[src/rtl/stream_rr_arbiter_if.sv]
// Stream bundle: NUM_SRC input streams plus the single arbitrated output stream.
interface stream_rr_arbiter_if #(
  parameter int DATA_WD = 4,
  parameter int NUM_SRC = 4,
  parameter int ID_WD   = 2
);
  logic [NUM_SRC-1:0]         s_valid;
  logic [NUM_SRC*DATA_WD-1:0] s_data;
  logic [NUM_SRC-1:0]         s_last;
  logic [NUM_SRC-1:0]         s_ready;
  logic                       m_valid;
  logic [DATA_WD-1:0]         m_data;
  logic                       m_last;
  logic [ID_WD-1:0]           m_id;
  logic                       m_ready;

  modport master (
    input  s_valid, s_data, s_last, m_ready,
    output s_ready, m_valid, m_data, m_last, m_id
  );

  modport slave (
    output s_valid, s_data, s_last, m_ready,
    input  s_ready, m_valid, m_data, m_last, m_id
  );
endinterface

[src/rtl/stream_rr_arbiter.sv]
// Packet round-robin arbiter onto one registered output; grant held first..last beat, one IDLE bubble per packet.
// STREAM_ARB_STATS_EN adds pkt_cnt (16-bit completed-packet counter); backpressure: held output beat stalls the grantee.
module stream_rr_arbiter #(
  parameter int DATA_WD = 4,
  parameter int NUM_SRC = 4,
  parameter int ID_WD   = 2
) (
  input  logic                clk,
  input  logic                rst_n,
  stream_rr_arbiter_if.master bus
`ifdef STREAM_ARB_STATS_EN
  ,
  output logic [15:0]         pkt_cnt
`endif
);

  typedef enum logic {IDLE, BUSY} state_t;

  state_t             state, state_nxt;
  logic [ID_WD-1:0]   gnt, gnt_nxt;
  logic [ID_WD-1:0]   ptr, ptr_nxt;
  logic [ID_WD-1:0]   pick, cand;
  logic               any_req;
  logic               out_rdy;
  logic               accept;
  logic               beat_vld;
  logic               beat_last;
  logic [DATA_WD-1:0] beat_data;

  // ptr + off modulo NUM_SRC; off ranges 1..NUM_SRC so one subtraction suffices.
  function automatic logic [ID_WD-1:0] wrap_idx(input logic [ID_WD-1:0] base, input int off);
    int sum;
    sum = int'(base) + off;
    if (sum >= NUM_SRC) sum = sum - NUM_SRC;
    return sum[ID_WD-1:0];
  endfunction

  assign out_rdy = !bus.m_valid || bus.m_ready;

  // Scan from the farthest offset down so the nearest requester after ptr wins.
  always_comb begin
    pick    = '0;
    cand    = '0;
    any_req = 1'b0;
    for (int k = NUM_SRC; k >= 1; k--) begin
      cand = wrap_idx(ptr, k);
      if (bus.s_valid[cand]) begin
        pick    = cand;
        any_req = 1'b1;
      end
    end
  end

  always_comb begin
    beat_vld  = 1'b0;
    beat_last = 1'b0;
    beat_data = '0;
    for (int i = 0; i < NUM_SRC; i++) begin
      if (gnt == i[ID_WD-1:0]) begin
        beat_vld  = bus.s_valid[i];
        beat_last = bus.s_last[i];
        beat_data = bus.s_data[i*DATA_WD +: DATA_WD];
      end
    end
  end

  always_comb begin
    bus.s_ready = '0;
    if (state == BUSY) begin
      for (int i = 0; i < NUM_SRC; i++) begin
        bus.s_ready[i] = out_rdy && (gnt == i[ID_WD-1:0]);
      end
    end
  end

  assign accept = (state == BUSY) && beat_vld && out_rdy;

  always_comb begin
    state_nxt = state;
    gnt_nxt   = gnt;
    ptr_nxt   = ptr;
    case (state)
      IDLE: begin
        if (any_req) begin
          gnt_nxt   = pick;
          state_nxt = BUSY;
        end
      end
      BUSY: begin
        // Only the last beat releases the grant; a silent grantee stalls the arbiter.
        if (accept && beat_last) begin
          ptr_nxt   = gnt;
          state_nxt = IDLE;
        end
      end
      default: state_nxt = IDLE;
    endcase
  end

  always_ff @(posedge clk or negedge rst_n) begin
    if (!rst_n) begin
      state <= IDLE;
      gnt   <= '0;
      ptr   <= ID_WD'(NUM_SRC - 1);
    end else begin
      state <= state_nxt;
      gnt   <= gnt_nxt;
      ptr   <= ptr_nxt;
    end
  end

  always_ff @(posedge clk or negedge rst_n) begin
    if (!rst_n) begin
      bus.m_valid <= 1'b0;
      bus.m_data  <= '0;
      bus.m_last  <= 1'b0;
      bus.m_id    <= '0;
    end else if (accept) begin
      bus.m_valid <= 1'b1;
      bus.m_data  <= beat_data;
      bus.m_last  <= beat_last;
      bus.m_id    <= gnt;
    end else if (bus.m_ready) begin
      bus.m_valid <= 1'b0;
    end
  end

`ifdef STREAM_ARB_STATS_EN
  always_ff @(posedge clk or negedge rst_n) begin
    if (!rst_n) begin
      pkt_cnt <= '0;
    end else if (accept && beat_last) begin
      pkt_cnt <= pkt_cnt + 16'd1;
    end
  end
`endif

endmodule

[src/flat_wrapper.sv]
// flat-port wrapper written by rule: the top's interface ports become plain ports
module stream_rr_arbiter_flat 
#(
  parameter int DATA_WD = 4,
  parameter int NUM_SRC = 4,
  parameter int ID_WD   = 2
)
  (clk, rst_n, bus_s_valid, bus_s_data, bus_s_last, bus_m_ready, bus_s_ready, bus_m_valid, bus_m_data, bus_m_last, bus_m_id);
  stream_rr_arbiter_if #(.DATA_WD(DATA_WD), .NUM_SRC(NUM_SRC), .ID_WD(ID_WD)) bus_i ();
  input  logic clk;
  input  logic rst_n;
  input wire logic [$bits(bus_i.s_valid)-1:0] bus_s_valid;
  input wire logic [$bits(bus_i.s_data)-1:0] bus_s_data;
  input wire logic [$bits(bus_i.s_last)-1:0] bus_s_last;
  input wire logic [$bits(bus_i.m_ready)-1:0] bus_m_ready;
  output wire logic [$bits(bus_i.s_ready)-1:0] bus_s_ready;
  output wire logic [$bits(bus_i.m_valid)-1:0] bus_m_valid;
  output wire logic [$bits(bus_i.m_data)-1:0] bus_m_data;
  output wire logic [$bits(bus_i.m_last)-1:0] bus_m_last;
  output wire logic [$bits(bus_i.m_id)-1:0] bus_m_id;
  assign bus_i.s_valid = bus_s_valid;
  assign bus_i.s_data = bus_s_data;
  assign bus_i.s_last = bus_s_last;
  assign bus_i.m_ready = bus_m_ready;
  assign bus_s_ready = bus_i.s_ready;
  assign bus_m_valid = bus_i.m_valid;
  assign bus_m_data = bus_i.m_data;
  assign bus_m_last = bus_i.m_last;
  assign bus_m_id = bus_i.m_id;
  stream_rr_arbiter #(.DATA_WD(DATA_WD), .NUM_SRC(NUM_SRC), .ID_WD(ID_WD)) u_core (.clk(clk), .rst_n(rst_n), .bus(bus_i));
endmodule
[config.mk]
export PLATFORM = ihp-sg13g2
export DESIGN_NAME = stream_rr_arbiter_flat
export DESIGN_NICKNAME = d
export VERILOG_FILES = /design/src/rtl/stream_rr_arbiter_if.sv /design/src/rtl/stream_rr_arbiter.sv /design/src/flat_wrapper.sv
export SDC_FILE = /design/constraint.sdc
export NUM_CORES = 1
export LEC_CHECK = 0
export BUFFER_PORTS_ARGS = -buffer_cell sg13g2_buf_4
export CAP_MARGIN = 20
export CORE_AREA = 17 17 80 83
export DETAILED_ROUTE_END_ITERATION = 7
export DIE_AREA = 0 0 97 100
export PLACE_DENSITY_LB_ADDON = 0.3
export SLEW_MARGIN = 20
export SYNTH_ARGS = -nofsm -noshare
export SYNTH_HDL_FRONTEND = slang
export SYNTH_SLANG_ARGS = --single-unit
[constraint.sdc]
create_clock -name clk -period 1.32 [get_ports clk]
set_input_delay 0.066 -clock clk [delete_from_list [all_inputs] [get_ports clk]]
set_output_delay 0.066 -clock clk [all_outputs]
set_load 0.05 [all_outputs]
# == After elaboration in Yosys (flattened, before gate mapping) ==
# Cells that the tools add are included.
# op_classes
magnitude_cmp,8
n_eq_ne,3
muxes,38
add_sub_neg,8
reduce_logical,13
bitwise,1
# op_table
cell,n
two-way mux 1 bit,20
two-way mux 4 bit,5
two-way mux 2 bit,8
less-than comparator 2 x 3 -> 1 bit (second input constant),4
>= comparator 3 bit (second input constant),3
binary-select mux 1 bit (select 2 bit),4
subtractor 2 x 1 -> 2 bit (second input constant),4
logical AND 1 bit,7
adder 2 x 2 -> 3 bit (second input constant),2
adder 2 x 3 -> 4 bit (second input constant),1
== test 2 bit (second input constant),2
>= comparator 4 x 3 -> 1 bit (second input constant),1
AND reduction 2 bit,2
adder 2 x 1 -> 3 bit (second input constant),1
== test 2 x 1 -> 1 bit (second input constant),1
logical NOT 2 bit,1
one-hot mux 1 bit (2 select lines),1
nonzero test 2 bit,1
logical NOT 1 bit,1
logical OR 1 bit,1
NOT 1 bit,1
# word_totals
word_cells,78
inputBits,27
regBits,13
output_inout_bits,12

# == Logic depth before layout (Yosys ltp) ==
# Gate-level depths: netlist of run 1.
# depth
depth_word,11
ltp_mapped,5
mapped_depth_nobuf,4

# == Worst setup path before layout of run 1 ==
# Ideal clock, no wire load.
# synth_path
path_type,reg-to-output
from,register u_core.gnt[1]
to,output bus_s_ready[2]
arrival_ps,996
stages_incl_launch_ff,4
setup_slack_ps,258
path_buffers,1
required_ps,1254
cell_sequence,dfrbpq_1 > buf_1 > inv_1 > nor3_1
# synth_between
elab_chain_cells,3
# synth_lines
element,line,source
start: declaration,stream_rr_arbiter.sv:20,"logic [ID_WD-1:0] gnt, gnt_nxt;"
start signal: assignment,stream_rr_arbiter.sv:107,gnt <= gnt_nxt;
== test 2 bit,stream_rr_arbiter.sv:71,bus.s_ready[i] = out_rdy && (gnt == i[ID_WD-1:0]);
logical AND 1 bit,stream_rr_arbiter.sv:71,
two-way mux 4 bit,stream_rr_arbiter.sv:69,if (state == BUSY) begin
end: declaration,flat_wrapper.sv:16,output wire logic [$bits(bus_i.s_ready)-1:0] bus_s_ready;
# Every way passes these cells.

# == Final worst setup path of run 1 ==
# layout_path
from,register u_core.gnt[0]
to,register u_core.ptr[1]
# layout_between
elab_chain_cells,9
# layout_lines
element,line,source
logical NOT 2 bit,stream_rr_arbiter.sv:59,if (gnt == i[ID_WD-1:0]) begin
two-way mux 1 bit (4 in a row),stream_rr_arbiter.sv:59,
logical AND 1 bit (2 in a row),stream_rr_arbiter.sv:76,assign accept = (state == BUSY) && beat_vld && out_rdy;
logical AND 1 bit *,stream_rr_arbiter.sv:91,if (accept && beat_last) begin
AND reduction 2 bit (no line) *,--,
end signal: assignment,stream_rr_arbiter.sv:104,ptr <= ID_WD'(NUM_SRC - 1);
end signal: assignment,stream_rr_arbiter.sv:108,ptr <= ptr_nxt;
end: declaration,stream_rr_arbiter.sv:21,"logic [ID_WD-1:0] ptr, ptr_nxt;"
# Every way passes the cells marked *; elsewhere a longest branch is shown, timed or not.
# A chain may end at the register's enable or synchronous reset.

==> impl_metrics.env, run 1 <==
export IMPL_dieHeight_um=100
export IMPL_drive_above_1_share=0.387
export IMPL_synthTopCellsByArea="dfrbpq_1, mux4_1, mux2_1, nand2_1, nor2_1"
export IMPL_cp_depth=4
export IMPL_metal3_usage=0.0634
export IMPL_hold_viol_final=0
export IMPL_cts_tree="built"
export IMPL_portBuffers=38
export IMPL_ir_drop_uv=5130
export IMPL_grt_busiest_layer="Metal2"
export IMPL_ys_ff_latch=13
export IMPL_layout_commonest_cell="buf_4"
export IMPL_synth_seq_area_share=0.466
export IMPL_cts_resized=0
export IMPL_slowest_stage="nand3_1"
export IMPL_cts_buffers=3
export IMPL_leakage_nw=130
export IMPL_arrival_ns=1.18
export IMPL_fmax_mhz=891
export IMPL_fin_crit_sh=0.850
export IMPL_power_mw=2.18
export IMPL_routedWlPerCell_um=27.0
export IMPL_rr_endpoint="u_core.ptr[1]"
export IMPL_netlist_top_cell_by_area="dfrbpq_1"
export IMPL_cts_sinks=13
export IMPL_synth_fp_nets=94
export IMPL_slowest_delay_ns=0.23
export IMPL_first_iter_violations=64
export IMPL_rsz0062_at_grt="false"
export IMPL_grt_max_degree=8
export IMPL_synth_distinct_cells=21
export IMPL_p_per_area_nw_per_um2=1110
export IMPL_n_tap_cell=0
export IMPL_critical_path_required_ns=1.38
export IMPL_dieArea_um2=9700
export IMPL_ys_warnings_count=1
export IMPL_final_net_count=139
export IMPL_start_util=0.363
export IMPL_min_period_ns=1.12
export IMPL_clk_path_buf_depth=2
export IMPL_fin_cells=111
export IMPL_num_vias=590
export IMPL_viasPerCell=5.32
export IMPL_area_growth_pct=43.2
export IMPL_path_class="flop to flop"
export IMPL_grt_usage=0.0468
export IMPL_maxCapViolCount=0
export IMPL_critical_path_startpoint="u_core.gnt[0]"
export IMPL_drt_total_wl_um=3000
export IMPL_endpoint_kind="flop"
export IMPL_utilization=0.519
export IMPL_clock_skew_ns=0.00882
export IMPL_placedCellCount=107
export IMPL_ios=39
export IMPL_core_um2=3770
export IMPL_cts_hold_buf=0
export IMPL_avgSynthCellArea_um2=20.4
export IMPL_die_w_um=97
export IMPL_gp_congestion=0.511
export IMPL_grt_overflow=0
export IMPL_drv_slew=0
export IMPL_clkSlewWorstSetupHoldPaths_ns=0.08
export IMPL_insertion_delay_ns=0.18
export IMPL_cts_root_buffer="buf_2"
export IMPL_antenna_found_initial=0
export IMPL_crit_fanout=5
export IMPL_slew_headroom=0.900
export IMPL_drc=0
export IMPL_crit_reg2reg_launch="u_core.gnt[0]"
export IMPL_syn_inst=67
export IMPL_first_pass_iters=4
export IMPL_finalSetupViolations=0
export IMPL_drv_fanout=0
export IMPL_netlist_area_um2=1370
export IMPL_path_cells="mux4_1 > nand3_1 > nand2b_2 > mux2_1"
export IMPL_cts_setup_buffers=0
export IMPL_crit_buf_inv=0
export IMPL_hold_class="primary input to async pin"
export IMPL_grt_pass1_wl_um=4630
export IMPL_cp_start_kind="flop"
export IMPL_drt_antenna_violating_nets=0
export IMPL_r2r_setup_slack_ns=0.20
export IMPL_metal2_usage=0.135
export IMPL_grt_pass1_vias=659
export IMPL_crit_path_end="u_core.ptr[1]"
export IMPL_use_metal4=0
export IMPL_reg2reg_depth=4
export IMPL_status="finished, final reports clean"
export IMPL_critPathTopFamily="simple AND/OR/NAND/NOR gates"
export IMPL_final_cell_mix="buf_4, dfrbpq_1, mux2_1"
export IMPL_place_hpwl_um=2580
export IMPL_tns_ns=0
export IMPL_worst_slew_pin_slew_ns=0.252
export IMPL_yosysTopAreaCellShare=0.466
export IMPL_insertedDiodeCount=0
export IMPL_h_tree_depth=1
export IMPL_fp_row_count=16
-- sequential cells by signal (all words and copies together), names as in the netlist --
| name | count |
|---|---|
| u_core.bus.m_last | 1 |
| u_core.ptr | 2 |
| u_core.gnt | 2 |
| u_core.bus.m_id | 2 |
| u_core.state | 1 |
| u_core.bus.m_data | 4 |
| u_core.bus.m_valid | 1 |
-- cell type report --
class                   count  area, um^2
multi-input cells          46         673
clock buffers               3        27.2
flip-flops and latches     13         637
fillers                   208        1810
clock inverters             1        5.44
inverters                   5        27.2
repair buffers             43         590
-- cell families (layout without fill, tap and decap cells) --
group,after synthesis,count (layout),share of synthesized area
and+or+nand+nor,21,21,0.130
muxes,15,15,0.286
DFF,13,13,0.466
AOI/OAI and AO/OA,10,10,0.0755
buffers and inverters,8,52,0.0424
-- metrics by stage --
stage	hold slack (ns)	setup slack, ns	instance area [um^2]
3_5_place_dp	0.279	0.238	1930
6_report	0.0894	0.198	1960
5_1_grt	0.0709	0.113	1960
4_1_cts	0.0878	0.212	1960
3_3_place_gp	0.276	0.266	1930
2_1_floorplan	0.163	0.258	1370
-- worst min-delay path by stage --
stage / start / endpoint / cells after the start
6_report: rst_n / u_core.bus.m_data[1] / 1
5_1_grt: rst_n / u_core.bus.m_data[1] / 1
4_1_cts: rst_n / u_core.bus.m_data[1] / 1
3_5_place_dp: rst_n / u_core.bus.m_data[3] / 1
3_3_place_gp: rst_n / u_core.bus.m_data[1] / 1
2_1_floorplan: rst_n / u_core.bus.m_data[0] / 0
-- synthesized netlist by cell type --
| cell type | n |
|---|---|
| nor2_1 | 4 |
| mux4_1 | 6 |
| a21o_1 | 1 |
| mux2_1 | 9 |
| buf_4 | 1 |
| dfrbpq_1 | 13 |
| nor2b_1 | 2 |
| nand3_1 | 2 |
| and2_1 | 1 |
| a22oi_1 | 2 |
| a221oi_1 | 1 |
| nand2b_1 | 2 |
| or2_1 | 1 |
| nand2_1 | 6 |
| buf_1 | 1 |
| buf_2 | 1 |
| a21oi_1 | 3 |
| nor3_1 | 2 |
| nand2b_2 | 1 |
| inv_1 | 5 |
| o21ai_1 | 3 |
-- layer usage --
metal,wire length (um),up-vias,part of all wire
Metal1,-,346,-
Metal2,1860,240,0.62
Metal3,1130,4,0.38
Metal4,6,0,0.0020
Metal5,0,-,0
-- report_power, final --
| group | switching, mW | total [mW] | internal [mW] |
|---|---|---|---|
| Clock | 0.0823 | 0.130 | 0.0481 |
| Combinational | 0.565 | 1.14 | 0.578 |
| Sequential | 0.104 | 0.907 | 0.803 |
| Total | 0.752 | 2.18 | 1.43 |
No activity file was read; power rests on OpenSTA's default activity.
==> inputs of run 2 (changes only) <==
Settings changed: CORE_AREA 17 17 80 83 to 20 20 83 86, DIE_AREA 0 0 97 100 to 0 0 103 106, RECOVER_POWER set to 100, REMOVE_ABC_BUFFERS set to 1.
==> impl_metrics.env, run 2 (same netlist as run 1, synthesis figures left out) <==
export IMPL_grt_usage=0.0408
export IMPL_worst_slew_pin_slew_ns=0.229
export IMPL_antenna_found_initial=0
export IMPL_largest_register_ffs=4
export IMPL_gp_congestion=0.525
export IMPL_power_mw=2.07
export IMPL_leakage_nw=130
export IMPL_rsz0062_at_grt="false"
export IMPL_drv_fanout=0
export IMPL_cts_tree="built"
export IMPL_insertion_delay_ns=0.18
export IMPL_final_net_count=140
export IMPL_slew_headroom=0.909
export IMPL_cts_setup_buffers=0
export IMPL_layout_commonest_cell="buf_4"
export IMPL_core_um2=3770
export IMPL_portBuffers=38
export IMPL_fmax_mhz=838
export IMPL_grt_overflow=0
export IMPL_clkSlewWorstSetupHoldPaths_ns=0.08
export IMPL_drc=0
export IMPL_crit_fanout=7
export IMPL_n_tap_cell=0
export IMPL_clock_skew_ns=0.00767
export IMPL_clockPowerShare=0.064
export IMPL_regMostFlops="u_core.bus.m_data"
export IMPL_endpoint_kind="output port"
export IMPL_drive_above_1_share=0.286
export IMPL_min_period_ns=1.19
export IMPL_swShare=0.356
export IMPL_ios=39
export IMPL_clk_path_buf_depth=2
export IMPL_critical_path_required_ns=1.25
export IMPL_drt_total_wl_um=3130
export IMPL_routedWlPerCell_um=28.0
export IMPL_tns_ns=0
export IMPL_grt_pass1_vias=670
export IMPL_dieHeight_um=106
export IMPL_fin_crit_sh=0.904
export IMPL_combPwrFrac=0.504
export IMPL_hold_class="primary input to flop"
export IMPL_seq_power_share=0.432
export IMPL_drt_antenna_violating_nets=0
export IMPL_fillCellCount=225
export IMPL_finalSetupViolations=0
export IMPL_hold_viol_final=0
export IMPL_ir_drop_uv=4200
export IMPL_grt_pass1_wl_um=4720
export IMPL_h_tree_depth=1
export IMPL_cts_root_buffer="buf_2"
export IMPL_first_iter_violations=61
export IMPL_p_per_area_nw_per_um2=1100
export IMPL_first_pass_iters=4
export IMPL_start_util=0.363
export IMPL_switchingPower_uw=736
export IMPL_die_w_um=103
export IMPL_path_class="flop to output port"
export IMPL_cp_start_kind="flop"
export IMPL_status="finished, final reports clean"
export IMPL_grt_max_degree=9
export IMPL_viasPerCell=5.37
export IMPL_cts_buffers=3
export IMPL_cts_resized=0
export IMPL_arrival_ns=1.13
export IMPL_insertedDiodeCount=0
export IMPL_maxCapViolCount=0
export IMPL_cts_sinks=13
export IMPL_cts_hold_buf=0
export IMPL_fp_row_count=16
export IMPL_drv_slew=0
export IMPL_final_cell_mix="buf_4, buf_1, dfrbpq_1, mux2_1"
export IMPL_num_vias=601
export IMPL_p_int_mw=1.33
export IMPL_dieArea_um2=10900
export IMPL_area_growth_pct=37.3
## run 2: cell count changes in the layout (fill, tap and decap cells not counted), sizes merged
cell  delta
buf      +1
## run 2: metal layers
metal	routed length, um	GRT usage
Metal2	1980	0.117
Metal3	1150	0.0556
Metal4	6	0
Metal5	0	0
## run 2: path summary, 6_finish.rpt
| kind | start | end | slack, ns | depth (start not counted) |
|---|---|---|---|---|
| max in group asynchronous | rst_n | u_core.bus.m_id[0] | 0.85 | 2 |
| min in group asynchronous | rst_n | u_core.bus.m_data[1] | 0.23 | 1 |
| max | u_core.gnt[0] | bus_s_ready[1] | 0.13 | 5 |
| max reg2reg | u_core.gnt[0] | u_core.bus.m_id[0] | 0.26 | 6 |
| min reg2reg | u_core.bus.m_id[0] | u_core.bus.m_id[0] | 0.30 | 2 |
| min | bus_s_valid[1] | u_core.bus.m_id[0] | 0.14 | 3 |
## run 2: layout make-up
cell class              count  area [um^2]  share of cell area
multi-input cells          46          668               0.356
flip-flops and latches     13          637               0.339
repair buffers             44          513               0.273
clock buffers               3         27.2              0.0145
inverters                   5         27.2              0.0145
clock inverters             1         5.44             0.00290
## run 2: metrics by stage
step           hold slack [ns]  setup WS (ns)  instances  area, um^2  utilization
3_5_place_dp             0.284          0.247        108        1930        0.513
5_1_grt                  0.148         0.0212        112        1880        0.498
2_1_floorplan            0.163       -0.00155         64        1340            -
3_3_place_gp             0.277          0.264        108        1930        0.513
4_1_cts                 0.0980         0.0454        112        1970        0.521
6_report                 0.137          0.127        112        1880        0.498
## run 2: power by group through the flow
| stage | clock [mW] | combinational [mW] | sequential (mW) |
|---|---|---|---|
| finish | 0.131 | 1.04 | 0.894 |
| global route | 0.148 | 1.12 | 0.913 |
| CTS | 0.135 | 1.17 | 0.904 |
| detailed placement | 0 | 1.16 | 0.916 |
| global placement | 0 | 1.15 | 0.912 |
| floorplan | 0 | 0.561 | 1.13 |
## run 2: critical path: stages (launching register included)
cell and delay (ns):
dfrbpq_1 0.22, buf_1 0.16, buf_2 0.18, nand3_1 0.14, nor2_1 0.09, buf_2 0.16
==> inputs of run 3 (changes only) <==
Settings changed: BUFFER_PORTS_ARGS -buffer_cell sg13g2_buf_4 to -buffer_cell sg13g2_buf_2, SKIP_CTS_REPAIR_TIMING set to 1.
==> impl_metrics.env, run 3 (same netlist as run 1, synthesis figures left out) <==
export IMPL_maxCapViolCount=0
export IMPL_n_tap_cell=0
export IMPL_status="finished, final reports clean"
export IMPL_gp_congestion=0.511
export IMPL_start_util=0.363
export IMPL_power_mw=2.04
export IMPL_crit_fanout=6
export IMPL_clock_skew_ns=0.00554
export IMPL_area_growth_pct=26.4
export IMPL_h_tree_depth=1
export IMPL_dpl_instance_area_um2=1730
export IMPL_drc=0
export IMPL_place_hpwl_um=2690
export IMPL_worst_slack_ns=0.187
export IMPL_drt_total_wl_um=3150
export IMPL_tns_ns=0
export IMPL_utilization=0.458
export IMPL_path_class="flop to flop"
export IMPL_clkSlewWorstSetupHoldPaths_ns=0.08
export IMPL_worst_slew_pin_slew_ns=0.236
export IMPL_layout_commonest_cell="buf_2"
export IMPL_fillCellCount=237
export IMPL_rsz0062_at_grt="false"
export IMPL_grt_usage=0.0416
export IMPL_drive_above_1_share=0.250
export IMPL_arrival_ns=1.20
export IMPL_finalSetupViolations=0
export IMPL_cts_tree="built"
export IMPL_hold_viol_final=0
export IMPL_final_net_count=140
export IMPL_viasPerCell=5.56
export IMPL_cp_start_kind="flop"
export IMPL_portBuffers=38
export IMPL_ir_drop_uv=5870
export IMPL_grt_pass1_wl_um=4740
export IMPL_die_w_um=103
export IMPL_clk_path_buf_depth=2
export IMPL_dieArea_um2=10900
export IMPL_core_um2=3770
export IMPL_critical_path_required_ns=1.38
export IMPL_fin_area_um2=1730
export IMPL_place_ws_ns=0.215
export IMPL_first_iter_violations=14
export IMPL_cts_root_buffer="buf_2"
export IMPL_insertedDiodeCount=0
export IMPL_hold_class="primary input to flop"
export IMPL_drt_antenna_violating_nets=0
export IMPL_cts_sinks=13
export IMPL_largest_register_ffs=4
export IMPL_fin_crit_sh=0.858
export IMPL_grt_pass1_vias=676
export IMPL_ios=39
export IMPL_dr_wl_metal3_um=1270
export IMPL_leakage_nw=136
export IMPL_drv_slew=0
export IMPL_dieHeight_um=106
export IMPL_routedWlPerCell_um=28.1
export IMPL_min_period_ns=1.13
export IMPL_slew_headroom=0.906
export IMPL_drv_fanout=0
export IMPL_grt_overflow=0
export IMPL_grt_max_degree=9
export IMPL_fmax_mhz=883
export IMPL_regMostFlops="u_core.bus.m_data"
export IMPL_wl_metal2_um=1870
export IMPL_fp_row_count=16
export IMPL_wl_metal4_um=1
export IMPL_insertion_delay_ns=0.17
export IMPL_antenna_found_initial=0
export IMPL_endpoint_kind="flop"
export IMPL_final_cell_mix="buf_2, buf_1, dfrbpq_1, mux2_1"
export IMPL_first_pass_iters=4
export IMPL_cts_buffers=3
export IMPL_p_per_area_nw_per_um2=1180
export IMPL_num_vias=623
## run 3: where the power goes
| group | total [mW] | internal, mW | switching (mW) |
|---|---|---|---|
| logic | 1.02 | 0.451 | 0.566 |
| clock network | 0.130 | 0.0481 | 0.0821 |
| registers | 0.898 | 0.802 | 0.0950 |
## run 3: worst paths after layout
kind	cells after the start	to	start	slack, ns
setup reg to reg	4	u_core.bus.m_data[0]	u_core.gnt[0]	0.19
max in group asynchronous	2	u_core.bus.m_id[0]	rst_n	0.84
min in group asynchronous	1	u_core.bus.m_data[1]	rst_n	0.17
hold / removal	3	u_core.bus.m_valid	bus_m_ready	0.12
setup / recovery	4	u_core.bus.m_data[0]	u_core.gnt[0]	0.19
hold reg to reg	2	u_core.bus.m_id[1]	u_core.bus.m_id[1]	0.29
## run 3: stage by stage
stage,std cells,hold slack (ns)
floorplan,64,0.163
global placement,108,0.277
detailed placement,108,0.276
CTS,112,0.107
global route,112,0.115
finish,112,0.121
## run 3: final cells by class
type | instances | area, um^2 | area share
timing repair buffer | 44 | 365 | 0.211
multi-input combinational | 46 | 668 | 0.386
inverter | 5 | 27.2 | 0.0157
clock buffer | 3 | 27.2 | 0.0157
sequential | 13 | 637 | 0.368
clock inverter | 1 | 5.44 | 0.00315
## run 3: layer usage
layer / track usage / share of wire / vias up
Metal1: - / - / 347
Metal2: 0.114 / 0.59 / 274
Metal3: 0.0602 / 0.40 / 2
Metal4: 0 / 0.00032 / 0
Metal5: 0 / 0 / -
## run 3: worst max-delay path, stage by stage, from the launching register on
cell	delay, ns
dfrbpq_1	0.22
buf_1	0.15
buf_1	0.23
mux4_1	0.29
mux2_1	0.12
